## src/rtl/jtcps15_qsnd_vol.sv

```systemverilog
// rtl/jtcps15_qsnd_vol.sv - CPS1.5 sound output gain stage with 2 dB/step cabinet volume
// Optional DC blocker ahead of the gain multiply is enabled by defining JTCPS15_DCBLOCK_EN.
module jtcps15_qsnd_vol #(
   parameter logic [4:0] VOL_INIT = 5'd15
`ifdef JTCPS15_DCBLOCK_EN
   ,
   parameter int         DCSHIFT  = 8
`endif
) (
   input  logic        clk,
   input  logic        rst,
   input  logic        vol_up,
   input  logic        vol_down,
   input  logic [15:0] left,
   input  logic [15:0] right,
   input  logic        sample,
   output logic [15:0] snd_left,
   output logic [15:0] snd_right,
   output logic        snd_sample,
   output logic [4:0]  vol_idx
);

   typedef enum logic [2:0] {
      S_IDLE,
      S_DCB,
      S_MUL_L,
      S_MUL_R,
      S_OUT
   } state_t;

   localparam logic [4:0]         VOL_MAX = 5'd17;
   localparam logic signed [23:0] SAT_HI  = 24'sd32767;
   localparam logic signed [23:0] SAT_LO  = -24'sd32768;

   state_t      state_q;
   logic [4:0]  vol_q, vol_d;
   logic        up_q, dn_q;
   logic        up_rise, dn_rise;
   logic [15:0] in_l_q, in_r_q;
   logic [7:0]  gain_q;
   logic [15:0] res_l_q;
   logic [15:0] snd_left_q, snd_right_q;
   logic        snd_sample_q;

   logic [15:0]        ch_l, ch_r;
   logic [15:0]        mul_x;
   logic signed [23:0] mul_a, mul_b, prod, prod_sh;
   logic [15:0]        mul_out;

   function automatic logic [7:0] gain_of(input logic [4:0] idx);
      case (idx)
         5'd0:    gain_of = 8'd0;
         5'd1:    gain_of = 8'd5;
         5'd2:    gain_of = 8'd6;
         5'd3:    gain_of = 8'd8;
         5'd4:    gain_of = 8'd10;
         5'd5:    gain_of = 8'd13;
         5'd6:    gain_of = 8'd16;
         5'd7:    gain_of = 8'd20;
         5'd8:    gain_of = 8'd25;
         5'd9:    gain_of = 8'd32;
         5'd10:   gain_of = 8'd40;
         5'd11:   gain_of = 8'd51;
         5'd12:   gain_of = 8'd64;
         5'd13:   gain_of = 8'd81;
         5'd14:   gain_of = 8'd102;
         5'd15:   gain_of = 8'd128;
         5'd16:   gain_of = 8'd161;
         5'd17:   gain_of = 8'd203;
         default: gain_of = 8'd0;
      endcase
   endfunction

   function automatic logic [15:0] sat16(input logic signed [23:0] v);
      if (v > SAT_HI)
         sat16 = 16'h7FFF;
      else if (v < SAT_LO)
         sat16 = 16'h8000;
      else
         sat16 = v[15:0];
   endfunction

`ifdef JTCPS15_DCBLOCK_EN
   localparam logic signed [21:0] DC_HI = 22'sd524287;
   localparam logic signed [21:0] DC_LO = -22'sd524288;

   logic signed [19:0] x1_l_q, x1_r_q, y1_l_q, y1_r_q;
   logic signed [19:0] dcy_l_q, dcy_r_q;

   function automatic logic signed [19:0] dc_step(input logic [15:0] x,
                                                  input logic signed [19:0] x1,
                                                  input logic signed [19:0] y1);
      logic signed [19:0] ys;
      logic signed [21:0] t;
      ys = y1 >>> DCSHIFT;
      t  = {{6{x[15]}}, x} - {{2{x1[19]}}, x1} + {{2{y1[19]}}, y1} - {{2{ys[19]}}, ys};
      if (t > DC_HI)
         dc_step = 20'sh7FFFF;
      else if (t < DC_LO)
         dc_step = 20'sh80000;
      else
         dc_step = t[19:0];
   endfunction

   assign ch_l = sat16({{4{dcy_l_q[19]}}, dcy_l_q});
   assign ch_r = sat16({{4{dcy_r_q[19]}}, dcy_r_q});
`else
   assign ch_l = in_l_q;
   assign ch_r = in_r_q;
`endif

   // Only a rising edge counts; simultaneous presses cancel out.
   assign up_rise = vol_up & ~up_q;
   assign dn_rise = vol_down & ~dn_q;

   always_comb begin
      vol_d = vol_q;
      if (up_rise && !dn_rise && vol_q < VOL_MAX)
         vol_d = vol_q + 5'd1;
      else if (dn_rise && !up_rise && vol_q != 5'd0)
         vol_d = vol_q - 5'd1;
   end

   always_ff @(posedge clk) begin
      if (rst) begin
         up_q  <= 1'b0;
         dn_q  <= 1'b0;
         vol_q <= VOL_INIT;
      end else begin
         up_q  <= vol_up;
         dn_q  <= vol_down;
         vol_q <= vol_d;
      end
   end

   // One multiplier, time-shared between channels by the FSM state.
   always_comb begin
      mul_x   = (state_q == S_MUL_R) ? ch_r : ch_l;
      mul_a   = {{8{mul_x[15]}}, mul_x};
      mul_b   = {16'd0, gain_q};
      prod    = mul_a * mul_b;
      prod_sh = prod >>> 7;
      mul_out = sat16(prod_sh);
   end

   always_ff @(posedge clk) begin
      if (rst) begin
         state_q      <= S_IDLE;
         in_l_q       <= 16'd0;
         in_r_q       <= 16'd0;
         gain_q       <= 8'd0;
         res_l_q      <= 16'd0;
         snd_left_q   <= 16'd0;
         snd_right_q  <= 16'd0;
         snd_sample_q <= 1'b0;
`ifdef JTCPS15_DCBLOCK_EN
         x1_l_q  <= 20'sd0;
         x1_r_q  <= 20'sd0;
         y1_l_q  <= 20'sd0;
         y1_r_q  <= 20'sd0;
         dcy_l_q <= 20'sd0;
         dcy_r_q <= 20'sd0;
`endif
      end else begin
         snd_sample_q <= 1'b0;
         if (sample) begin
            // A new sample always restarts the pipeline; gain is frozen here for both channels.
            in_l_q <= left;
            in_r_q <= right;
            gain_q <= gain_of(vol_q);
`ifdef JTCPS15_DCBLOCK_EN
            state_q <= S_DCB;
`else
            state_q <= S_MUL_L;
`endif
         end else begin
            case (state_q)
`ifdef JTCPS15_DCBLOCK_EN
               S_DCB: begin
                  dcy_l_q <= dc_step(in_l_q, x1_l_q, y1_l_q);
                  dcy_r_q <= dc_step(in_r_q, x1_r_q, y1_r_q);
                  state_q <= S_MUL_L;
               end
`endif
               S_MUL_L: begin
                  res_l_q <= mul_out;
                  state_q <= S_MUL_R;
               end
               S_MUL_R: begin
                  snd_left_q   <= res_l_q;
                  snd_right_q  <= mul_out;
                  snd_sample_q <= 1'b1;
                  state_q      <= S_OUT;
`ifdef JTCPS15_DCBLOCK_EN
                  x1_l_q <= {{4{in_l_q[15]}}, in_l_q};
                  x1_r_q <= {{4{in_r_q[15]}}, in_r_q};
                  y1_l_q <= dcy_l_q;
                  y1_r_q <= dcy_r_q;
`endif
               end
               S_OUT:   state_q <= S_IDLE;
               default: state_q <= S_IDLE;
            endcase
         end
      end
   end

   assign snd_left   = snd_left_q;
   assign snd_right  = snd_right_q;
   assign snd_sample = snd_sample_q;
   assign vol_idx    = vol_q;

endmodule
```

## config.mk

```make
export PLATFORM = asap7
export DESIGN_NAME = jtcps15_qsnd_vol
export DESIGN_NICKNAME = d
export VERILOG_FILES = /design/src/rtl/jtcps15_qsnd_vol.sv
export SDC_FILE = /design/constraint.sdc
export NUM_CORES = 1
export LEC_CHECK = 0
export ABC_AREA = 0
export BUFFER_PORTS_ARGS = -buffer_cell BUFx4_ASAP7_75t_R
export CORE_UTILIZATION = 50
export CORNER = TC
export CTS_CLUSTER_DIAMETER = 10
export DETAILED_ROUTE_END_ITERATION = 6
export HOLD_SLACK_MARGIN = 5.0
export PLACE_DENSITY = 0.78
export SYNTH_ARGS = -nofsm -noshare
export SYNTH_HDL_FRONTEND = slang
export SYNTH_SLANG_ARGS = --single-unit
```

## constraint.sdc

```tcl
# times in ps, capacitances in fF
create_clock -name clk -period 840 [get_ports clk]
set_clock_uncertainty 20 [all_clocks]
set_input_delay 84 -clock clk [delete_from_list [all_inputs] [get_ports clk]]
set_output_delay 84 -clock clk [all_outputs]
set_load 0.5 [all_outputs]
```

# --- Word-level counts from Yosys, hierarchy flattened ---
# Memory sizes are Yosys's and may differ from the RTL's. A register that Yosys moved wholly into a read port is not among the register bits.
# Cells that the tools add are included.
totals:
  in_bits: 37
  rom_bits: 256
  regBits: 91
  mem_count: 1
op_classes:
  n_reduce_logical: 11
  bitwise: 5
  order_cmp: 3
  n_eq_ne: 2
  mul: 1
  mux: 8
  addsub: 2
mem_list:
  columns: ["name", "depth", "word_bits", "rd", "rd_clocked_by_memory_dff", "write_ports", "line", "text"]
  rows:
  - ["(no name shown)", 32, 8, 1, 1, 0, "51", "case (idx)"]
op_table:
  columns: ["operator", "n"]
  rows:
  - ["2-to-1 mux 16 bit", 3]
  - ["multiplier 16 x 9 -> 24 bit", 1]
  - ["> comparator 17 x 16 -> 1 bit, second input constant", 1]
  - ["< comparator 17 x 16 -> 1 bit, second input constant", 1]
  - ["2-to-1 mux 5 bit", 2]
  - ["equality test 3 x 2 -> 1 bit, second input constant", 2]
  - ["one-hot mux 3 bit (2 select lines)", 1]
  - ["adder 5 x 1 -> 5 bit, second input constant", 1]
  - ["< comparator 5 bit, second input constant", 1]
  - ["nonzero test 5 bit", 1]
  - ["subtractor 5 x 1 -> 5 bit, second input constant", 1]
  - ["logical AND 1 bit", 4]
  - ["AND reduction 2 bit", 2]
  - ["inverter 1 bit", 3]
  - ["AND 1 bit", 2]
  - ["logical NOT 1 bit", 2]
  - ["2-to-1 mux 2 bit", 1]
  - ["nonzero test 2 bit", 1]
  - ["OR reduction 2 bit", 1]
  - ["2-to-1 mux 1 bit", 1]

# --- Longest topological paths before layout ---
# Gate-level depths: netlist of run 1.
depth:
  depth_word: 7
  depth_mapped: 27
  ltp_nobuf: 24

# --- Worst setup path after synthesis of run 1 ---
# No wires, ideal clock.
synth_timing:
  path_type: "register -> register"
  from: "register state_q[0]"
  to: "register res_l_q[4]"
  path_slack_ps: -91.6
  period_less_slack_ps: 931.6
  path_stages_with_launch: 27
  path_buffers: 3
  arrival_time_ps: 890.5
  setup_ps: 21.1
  path_cell_list: "DFFHQNx1 -> INVx1 -> AND3x1 -> BUFx2 -> AND2x2 -> AO21x1 -> BUFx2 -> NOR2x1 -> FAx1 -> INVx1 -> FAx1 -> INVx1 -> FAx1 -> INVx1 -> FAx1 -> XOR2x2 -> NAND2x1 -> OR4x1 -> OR2x2 -> AO21x1 -> OA211x2 -> OA21x2 -> AO21x2 -> XNOR2x1 -> BUFx6f -> MAJx2 -> AOI21x1"
synth_via:
  elab_chain_len: 6
  elab_cells_between_ends: 9
  classes_between: "mul (1); order compare (2); eq/ne (2); mux (3); reduce/logical (1)"
synth_lines:
  columns: ["element", "line", "text"]
  rows:
  - ["start, declared", "35", "state_t state_q;"]
  - ["start signal, assigned", "148", "state_q <= S_IDLE;"]
  - ["start signal, assigned", "174", "state_q <= S_MUL_L;"]
  - ["start signal, assigned", "187", "state_q <= S_MUL_R;"]
  - ["equality test 3 x 2 -> 1 bit", "138", "mul_x = (state_q == S_MUL_R) ? ch_r : ch_l;"]
  - ["2-to-1 mux 16 bit", "138", null]
  - ["multiplier 16 x 9 -> 24 bit", "141", "prod = mul_a * mul_b;"]
  - ["< comparator 17 x 16 -> 1 bit", "77", "else if (v < SAT_LO)"]
  - ["2-to-1 mux 16 bit", "77", null]
  - ["2-to-1 mux 16 bit", "75", "if (v > SAT_HI)"]
  - ["end signal, assigned", "186", "res_l_q <= mul_out;"]
  - ["end, declared", "41", "logic [15:0] res_l_q;"]
# Several ways; a longest one is shown, not always the timed one.
# A chain may end at the register's enable or synchronous reset.

# --- Worst setup path after layout of run 1 ---
layout_timing:
  from: "register state_q[2]"
  to: "register snd_right_q[4], in the netlist snd_right[4]"
layout_via:
  elab_chain_len: 6
  elab_cells_between_ends: 8
  classes_between: "mul (1); order compare (2); eq/ne (1); mux (3); reduce/logical (1)"
layout_lines:
  columns: ["element", "line", "text"]
  rows:
  - ["equality test 3 x 2 -> 1 bit (*)", "138, 177", null]
  - ["2-to-1 mux 16 bit", "138", null]
  - ["multiplier 16 x 9 -> 24 bit", "141", null]
  - ["< comparator 17 x 16 -> 1 bit", "77", null]
  - ["2-to-1 mux 16 bit", "77", null]
  - ["2-to-1 mux 16 bit", "75", null]
  - ["end signal, assigned", "191", "snd_right_q <= mul_out;"]
  - ["end, declared", "42", "logic [15:0] snd_left_q, snd_right_q;"]
# Every way passes the cells marked *; elsewhere a longest branch is shown, timed or not.

==> results of run 1 <==
[stage by stage]
stage | setup TNS, ps | power, W | instance area [sq um] | std cells | util [%]
floorplan | -981 | 0.000349 | 130 | 1096 | -
CTS | -503 | 0.000476 | 146 | 1320 | 57.1
global placement | -735 | 0.000384 | 143 | 1296 | 55.8
detailed placement | -1146 | 0.000386 | 143 | 1296 | 55.8
finish | -531 | 0.000477 | 146 | 1323 | 57.2
global route | -1446 | 0.000492 | 146 | 1323 | 57.2
[synthesized netlist by cell type (all sizes together), types with 8 or more instances]
library cell,count
INV,203
DFFHQN,99
NOR2,94
FA,90
NAND2,74
BUF,72
AO21,65
OA211,65
OR2,51
XNOR2,47
MAJ,35
XOR2,27
AND2,26
AOI21,25
OR4,21
OA21,20
OR3,20
AND3,19
AND4,8
AO32,8
OAI21,8
[power breakdown]
group | switching, W | total [W] | internal, W
Combinational | 0.000114 | 0.000225 | 0.000111
Sequential | 0.0000118 | 0.000161 | 0.000149
Clock | 0.0000541 | 0.0000920 | 0.0000379
Total | 0.000180 | 0.000477 | 0.000298
[cells in the final DEF (no fill, tap or decap), types with 2 or more instances in the layout]
master    Yosys  routed
OR3x1        20      19
FAx1         90      90
AND2x2       26      26
AO21x2        4       8
OA22x2        2       2
INVx2         1       5
AO22x1        2       2
NOR2x1       94      90
AO32x1        8       8
XNOR2x2      41      41
BUFx3         3      82
INVx6         0       2
OR2x2        51      51
AOI21x1      25      25
NOR2x2        0       4
XOR2x2       27      27
OR4x1        21      21
AOI211x1      4       4
BUFx6f        2       8
BUFx4         0      83
AO31x2        2       2
OA21x2       20      20
AO21x1       61      57
OAI21x1       8       8
XNOR2x1       6       7
MAJx2        35      35
AO221x1       2       2
AND3x1       19      18
INVx1       202     198
DFFHQNx1     99      99
OA211x2      65      65
NAND2x1      74      73
AND4x1        8       8
[routing by layer]
metal	part of all wire (%)	GRT usage [%]	vias up
M1	-	-	3486
M2	37	20.2	5000
M3	53	19.7	425
M4	8.6	2.06	45
M5	1.5	1.41	0
M6	0	0	0
M7	0	0	-
[kinds of logic (layout without fill, tap and decap cells)]
logic type	Yosys count	count (layout)	share of synthesized area [%]
and+or+nand+nor	315	315	21.7
buffers and inverters	275	383	11.1
AOI/OAI and AO/OA	208	208	17.9
adders and majority gates	125	125	17.8
DFF	99	99	22.3
xor gates and xnor gates	74	75	9.24
[timing repair]
action                     in CTS  in global routing
setup buffers                   7                  2
setup endpoints to repair      32                 32
gates cloned                    1                  1
gates resized for setup         7                  2
pin swaps                      18                 15
[state kept, by name (all words and copies together) (netlist names), 3 cells and up]
| signal | flops |
|---|---|
| gain_q | 8 |
| snd_right | 16 |
| ch_l | 16 |
| state_q | 3 |
| snd_left | 16 |
| res_l_q | 16 |
| ch_r | 16 |
| vol_idx | 5 |
[cell type report]
| class | count | area (sq um) |
|---|---|---|
| Multi-Input combinational cell | 723 | 86.8 |
| Timing Repair Buffer | 164 | 15.9 |
| Fill cell | 1267 | 109 |
| Clock inverter | 5 | 0.802 |
| Clock buffer | 11 | 1.47 |
| Inverter | 203 | 8.95 |
| Sequential cell | 99 | 28.9 |
| Tap cell | 118 | 3.44 |
[worst min-delay path by stage]
stage / start / end / slack (ps) / depth (start not counted)
after floorplan: res_l_q[14] / res_l_q[14] / 41 / 1
after global placement: res_l_q[14] / res_l_q[14] / 44 / 1
after detailed placement: res_l_q[14] / res_l_q[14] / 44 / 1
after CTS: vol_up / up_q / 17 / 2
after global routing: vol_up / up_q / 15 / 2
final: vol_up / up_q / 17 / 2
==> flow_summary.toml, run 1 <==
[outcome]
status = "finished, violations left"
violations = "setup timing"

[floorplan]
io-pin-count = 75
fp.dieW_um = 18.1
die_h_um = 18.1
die-area_sq_um = 327
initial_core_util_pct = 50.6
core_area_sq_um = 255
rows = 59

[synthesis]
synthTopCellsByArea = "DFFHQNx1 22%, FAx1 14%, INVx1 6.8%"
ys_ff_latch = 99
syn_area_per_cell_sq_um = 0.118
async_flop_share_pct = 0
synth.net_count = 1223
netlist_instances = 1096
ys_warn_count = 1
netlist_area_sq_um = 129
synth_ff_type = "DFFHQNx1"
ys_seq_area_share_pct = 22.3
synth_top_area_share_pct = 22.3
synth_top_area_cell = "DFFHQNx1"
ys_types = 39

[placement]
gp_congestion = 0.588
dp_hpwl_um = 1910
dpl_worst_slack_ps = -41.3
portBuffers = 74

[critical_path]
crit_end = "snd_right[4]"
critPathCaptureType = "register"
timing.rr.start = "state_q[2]"
critPathLaunch = "state_q[2]"
critPathBufInv = 7
critPathKind = "reg -> reg"
critPathArrivalTime_ps = 893
regToRegSetupSlack_ps = -20
cp-start-kind = "register"
crit-reg2reg-capture = "snd_right[4]"
crit_cells = 25
path_delay_family = "adder cells"
required_ps = 874
reg2regPathDepth = 25
crit_path_max_fanout = 8
slowest_delay_ps = 70
critPathSlowestCell = "DFFHQNx1"

[route]
dr_wl_m4_um = 200
drc = 0
ant_nets = 0
m3_length_um = 1240
wire_per_inst_um = 1.77
drt_iter0_markers = 137
post_drt_via_cell_ratio = 6.77
wl_m2_um = 860
num_vias = 8956
dr.pass1.iters = 3
drt-total-wl_um = 2340

[layout]
nets = 1327
area_growth_pct = 13.0
drive_gt1_share_pct = 39.2
diodes = 0

[clocking]
tritoncts = "built"
cts_buffers = 9
cts_hold_buf = 0
clockBufferDepth = 2
cts_max_level = 3
cts.clk_slew.worst_paths_ps = 33
root_buffer = "BUFx4"
cts.sinks = 99
worstSkewPairLatency_ps = 70

[timing]
period_minus_slack_ps = 860
timing.fmax_ghz = 1.16
tightest_slew_ps = 248
holdWs_ps = 17.5
finalSetupViolations = 32
drv_slew = 0
rsz0062_at_grt = "yes"
timing.final.crit_share_pct = 102
finalHoldViolCount = 0
setup_slack_ps = -20.0
slew_headroom_pct = 22.6

[global_route]
grt_pass1_wl_um = 3940
overflow = 0
grt_start_max_net_pins = 75
grt_usage_pct = 8.95
grt_pass1_vias = 8651

[power_and_ir_drop]
vdd_drop_max_mv = 1.88
leakagePower_nw = 144
p_per_area_nw_per_um2 = 3270

[min_path]
min_path_type = "in -> reg"

[flow_run]
maxCapViolCount = 0
Note: power is estimated with default switching activity, not from simulation.
==> run 2, diff against run 1 <==
--- a/config.mk
+++ b/config.mk
@@ -7,6 +7,7 @@
 export LEC_CHECK = 0
 export ABC_AREA = 0
 export BUFFER_PORTS_ARGS = -buffer_cell BUFx4_ASAP7_75t_R
+export CORE_ASPECT_RATIO = 1.5
 export CORE_UTILIZATION = 50
 export CORNER = TC
 export CTS_CLUSTER_DIAMETER = 10
==> run 2 against run 1 <==
Net effect: the run still ends with setup timing unresolved; clock power decreased by 6.4%; worst hold slack got worse by 2.3 ps; non-clock buffer count increased by 24.
==> flow_summary.toml, run 2 (synthesized netlist as in run 1, its figures left out) <==
[clocking]
cts.clk_slew.worst_paths_ps = 36
cts_max_level = 3
cts_buffers = 9
cts_hold_buf = 0
tritoncts = "built"
clockBufferDepth = 2
root_buffer = "BUFx4"
worstSkewPairLatency_ps = 71
cts.sinks = 99

[route]
dr.pass1.iters = 3
drt_iter0_markers = 191
drt-total-wl_um = 2390
ant_nets = 0
drc = 0
num_vias = 8927
wire_per_inst_um = 1.74
post_drt_via_cell_ratio = 6.50

[min_path]
min_path_type = "in -> reg"
whs_endpoint = "dn_q"
min_from = "vol_down"
min_path_cells = 2

[floorplan]
initial_core_util_pct = 50.9
die-area_sq_um = 328
fp.dieW_um = 15.1
die_h_um = 21.7
core_area_sq_um = 254
rows = 72
io-pin-count = 75

[layout]
nFillCells = 1267
final_common_cell = "INVx1"
diodes = 0
area_growth_pct = 15.3
mostFrequentLayoutCells = "197 x INVx1, 107 x BUFx3, 99 x DFFHQNx1"
nets = 1351
drive_gt1_share_pct = 40.7

[timing]
drv_slew = 0
slew_headroom_pct = 32.3
rsz0062_at_grt = "yes"
finalHoldViolCount = 0
holdWs_ps = 15.2
timing.fmax_ghz = 1.17
period_minus_slack_ps = 853
timing.final.crit_share_pct = 102
tightest_slew_ps = 217
finalSetupViolations = 32
setup_slack_ps = -13.4

[global_route]
grt_pass1_wl_um = 3990
overflow = 0
grt_start_max_net_pins = 73
grt_pass1_vias = 8598
grt_usage_pct = 9.11

[critical_path]
path_delay_family = "adder cells"
critPathArrivalTime_ps = 900
crit_path_max_fanout = 8
crit-reg2reg-capture = "snd_right[9]"
cpMostUsedCell = "FAx1"
required_ps = 887
critPathSlowestCell = "FAx1"
slowest_delay_ps = 71
cp-start-kind = "register"
timing.rr.start = "state_q[1]"
critPathCaptureType = "register"
critPathBufInv = 6
reg2regPathDepth = 25
critPathKind = "reg -> reg"
regToRegSetupSlack_ps = -13

[power_and_ir_drop]
power_w = 0.000478
vdd_drop_max_mv = 1.46
p_per_area_nw_per_um2 = 3200
leakagePower_nw = 147

[outcome]
status = "finished, violations left"
violations = "setup timing"

[placement]
dp_hpwl_um = 1930
gp_congestion = 0.567
portBuffers = 74

[flow_run]
maxCapViolCount = 0
-- run 2: worst register-to-register path, stage by stage, from the launching register on --
cell and delay [ps]:
DFFHQNx1 67, INVx2 14, AND3x4 34, BUFx3 23, AND2x2 19, AO21x2 32
OR2x2 30, FAx1 63, FAx1 47, INVx1 20, FAx1 24, INVx1 19
FAx1 71, BUFx3 31, XOR2x2 36, NAND2x1 12, OR4x1 37, OR2x2 25
AO21x1 21, OA211x2 35, OA21x2 21, OAI22x1 24, BUFx3 26, XOR2x2 33
MAJx2 34, OA211x2 31
-- run 2: cell type report --
cell class / instances / area, sq um / area share (%)
inverters: 203 / 8.97 / 6.01
clock inverters: 7 / 1.49 / 0.997
clock buffers: 9 / 0.919 / 0.616
repair buffers: 188 / 17.9 / 12.0
well taps: 144 / 4.20 / 2.81
multi-input cells: 723 / 86.8 / 58.2
flip-flops and latches: 99 / 28.9 / 19.4
-- run 2: power by group --
part	internal, W	switching (W)	total (W)	leakage (nW)
registers	0.000149	0.0000112	0.000160	22.1
logic	0.000116	0.000116	0.000232	123
clock network	0.0000269	0.0000593	0.0000861	2.31
total	0.000292	0.000186	0.000478	147
-- run 2: worst max path at each step --
stage          startpoint            to  slack (ps)  depth (start not counted)
3_3_place_gp   state_q[1]  snd_right[9]         -35                         24
2_1_floorplan  state_q[2]    res_l_q[4]         -44                         26
5_1_grt        state_q[0]  snd_right[9]         -45                         24
4_1_cts        state_q[0]  snd_right[9]         -13                         24
6_report       state_q[1]  snd_right[9]         -13                         25
3_5_place_dp   state_q[1]  snd_right[9]         -41                         25
-- run 2: repair_timing --
action,CTS,global route
pin swaps,31,32
cloned,2,0
gates resized for setup,12,3
setup endpoints to repair,32,32
setup buffers,16,13
-- run 2: routing by layer --
layer	GRT usage (%)	wire (um)	vias to the layer above
M4	2.00	172	13
M2	18.9	806	5008
M6	0	0	0
M7	0	0	-
M5	1.29	20	0
M1	-	-	3534
M3	21.4	1390	372
-- run 2: stage by stage --
stage | cell area, sq um | cells | setup slack [ps] | util, % | TNS, ps
after CTS | 148 | 1360 | -13.5 | 58.2 | -260
final | 149 | 1373 | -13.4 | 58.7 | -226
after detailed placement | 144 | 1326 | -41.1 | 56.5 | -1115
after global routing | 149 | 1373 | -45.3 | 58.7 | -1262
after floorplan | 130 | 1096 | -44.0 | - | -981
after global placement | 144 | 1326 | -35.4 | 56.5 | -987
==> run 3, diff against run 2 <==
--- a/config.mk
+++ b/config.mk
@@ -5,7 +5,7 @@
 export SDC_FILE = /design/constraint.sdc
 export NUM_CORES = 1
 export LEC_CHECK = 0
-export ABC_AREA = 0
+export ABC_AREA = 1
 export BUFFER_PORTS_ARGS = -buffer_cell BUFx4_ASAP7_75t_R
 export CORE_ASPECT_RATIO = 1.5
 export CORE_UTILIZATION = 50
@@ -13,7 +13,7 @@
 export CTS_CLUSTER_DIAMETER = 10
 export DETAILED_ROUTE_END_ITERATION = 6
 export HOLD_SLACK_MARGIN = 5.0
-export PLACE_DENSITY = 0.78
+export PLACE_DENSITY = 0.73
 export SYNTH_ARGS = -nofsm -noshare
 export SYNTH_HDL_FRONTEND = slang
 export SYNTH_SLANG_ARGS = --single-unit
==> run 3 against run 2 <==
Net effect: sequential power barely moved; non-clock buffer count fell by 51; wire length fell by 5.4%; flip-flop and latch count did not move; worst setup slack improved by 35 ps; sequential share of layout area rose by 0.76 points; combinational power fell by 27%; the flow now finishes without violations; highest routed layer unchanged; cell area fell by 3.8%; synthesized cell count fell by 0.36%; critical path type unchanged; count of clock-buffer cells in the layout rose by 4.
==> flow_summary.toml, run 3 <==
[clocking]
root_buffer = "BUFx4"
clockBufferDepth = 2
cts.clk_slew.worst_paths_ps = 31
worstSkewPairLatency_ps = 69
cts.sinks = 99
tritoncts = "built"
cts_max_level = 3
cts_hold_buf = 0
cts_buffers = 9

[critical_path]
crit_path_max_fanout = 7
critPathCaptureType = "register"
required_ps = 874
critPathKind = "reg -> reg"
critPathArrivalTime_ps = 852
cp-start-kind = "register"
path_delay_family = "adder cells"
crit_chain = "NOR2x2 -> NAND2x2 -> BUFx6f -> NAND2x2 -> AND2x4 -> NOR2x1 -> XOR2x2 -> XOR2x2 -> INVx2 -> FAx1 -> INVx1 -> FAx1 -> FAx1 -> BUFx3 -> NOR2x2 -> NOR2x2 -> AND3x1 -> AO32x1 -> OR3x1 -> AO21x1 -> XOR2x2 -> BUFx6f -> MAJx2 -> AOI21x1"
critPathSlowestCell = "FAx1"
slowest_delay_ps = 75
critPathBufInv = 5

[timing]
period_minus_slack_ps = 819
setup_slack_ps = 21.2
timing.fmax_ghz = 1.22
tightest_slew_ps = 204
timing.final.crit_share_pct = 97.5
drv_slew = 0
finalSetupViolations = 0
finalHoldViolCount = 0
slew_headroom_pct = 36.2

[synthesis]
yosys-top-cells-count = "242 x INVx1, 107 x NOR2x1, 100 x AO21x1"
synthTopCellsByArea = "DFFHQNx1 23%, FAx1 14%, INVx1 8.3%"
syn_area_per_cell_sq_um = 0.116
async_flop_share_pct = 0
synth.net_count = 1219
netlist_instances = 1092
synth_top_area_share_pct = 22.7
ys_types = 34
synth_most_common_cell = "INVx1"
ys_warn_count = 1
ys_seq_area_share_pct = 22.7
ys_ff_latch = 99
synth_ff_type = "DFFHQNx1"
netlist_area_sq_um = 127
synth_top_area_cell = "DFFHQNx1"

[route]
drt_iter0_markers = 193
drc = 0
wire_per_inst_um = 1.69
post_drt_via_cell_ratio = 6.21
dr.pass1.iters = 6
drt-total-wl_um = 2260
ant_nets = 0
num_vias = 8303

[flow_run]
maxCapViolCount = 0

[placement]
dp.cells = 1287
portBuffers = 74
dp_hpwl_um = 1860
dpl_worst_slack_ps = -34.9
gp_congestion = 0.573

[global_route]
grt_pass1_vias = 8029
grt_pass1_wl_um = 3730
grt_usage_pct = 8.77
grt_start_max_net_pins = 55
overflow = 0

[layout]
fin_cells = 1337
mostFrequentLayoutCells = "240 x INVx1, 103 x NOR2x1, 99 x DFFHQNx1"
drive_gt1_share_pct = 28.8
final_common_cell = "INVx1"
area_growth_pct = 13.0
nets = 1317
diodes = 0

[floorplan]
initial_core_util_pct = 51.1
core_area_sq_um = 248
rows = 71
fp.dieW_um = 15.0
die_h_um = 21.5
io-pin-count = 75
die-area_sq_um = 323

[power_and_ir_drop]
vdd_drop_max_mv = 1.36
p_per_area_nw_per_um2 = 3010
leakagePower_nw = 137

[outcome]
status = "finished clean"

[min_path]
min_path_type = "in -> reg"
[run 3: path summary, 6_finish.rpt]
path / end / startpoint / slack [ps] / cells past startpoint
min: gain_q[5] / sample / 12 / 2
max reg2reg: snd_right[0] / state_q[0] / 21 / 24
max: snd_right[0] / state_q[0] / 21 / 24
min reg2reg: snd_left[8] / snd_left[8] / 31 / 1
[run 3: report_power, final]
group	internal (W)	switching, W
Sequential	0.000149	0.00000793
Combinational	0.0000791	0.0000901
Clock	0.0000554	0.0000506
Total	0.000284	0.000149
[run 3: logic make-up after synthesis]
| group | count (synthesis) | synth area share (%) |
|---|---|---|
| buffers and inverters | 295 | 11.6 |
| AND/OR/NAND/NOR | 275 | 19.9 |
| AO/OA/AOI/OAI | 254 | 21.7 |
| adder cells (fa/ha/maj) | 107 | 16.2 |
| flip-flops | 99 | 22.7 |
| XOR/XNOR | 62 | 7.85 |
[run 3: final cells by class]
type	count	area (sq um)
Fill cell	1334	105
Multi-Input combinational cell	699	83.9
Sequential cell	99	28.9
Timing Repair Buffer	137	13.3
Inverter	244	10.7
Tap cell	142	4.14
Clock buffer	13	2.20
Clock inverter	3	0.335
[run 3: what timing repair did]
item / in CTS / in global routing
setup buffers: 3 / 28
cloned: 0 / 3
resized for setup: 0 / 15
endpoints found under the setup margin: 30 / 32
pin swaps: 3 / 24
[run 3: layer usage]
| layer | vias up | global-route usage (%) | wire [um] |
|---|---|---|---|
| M1 | 3374 | - | - |
| M4 | 45 | 1.95 | 136 |
| M7 | - | 0 | 0 |
| M6 | 0 | 0 | 0 |
| M5 | 0 | 2.23 | 55 |
| M2 | 4591 | 17.8 | 773 |
| M3 | 293 | 20.2 | 1290 |
[run 3: per-stage QoR]
stage | hold WS [ps] | instance area [sq um] | utilization (%) | total power, W | TNS (ps)
after floorplan | 31.4 | 127 | - | 0.000304 | 0
after global placement | 32.6 | 137 | 55.3 | 0.000320 | -480
after detailed placement | 33.2 | 137 | 55.3 | 0.000322 | -996
after CTS | 9.38 | 140 | 56.5 | 0.000425 | 0
after global routing | 8.04 | 144 | 57.8 | 0.000447 | -110
final | 11.9 | 144 | 57.8 | 0.000432 | 0
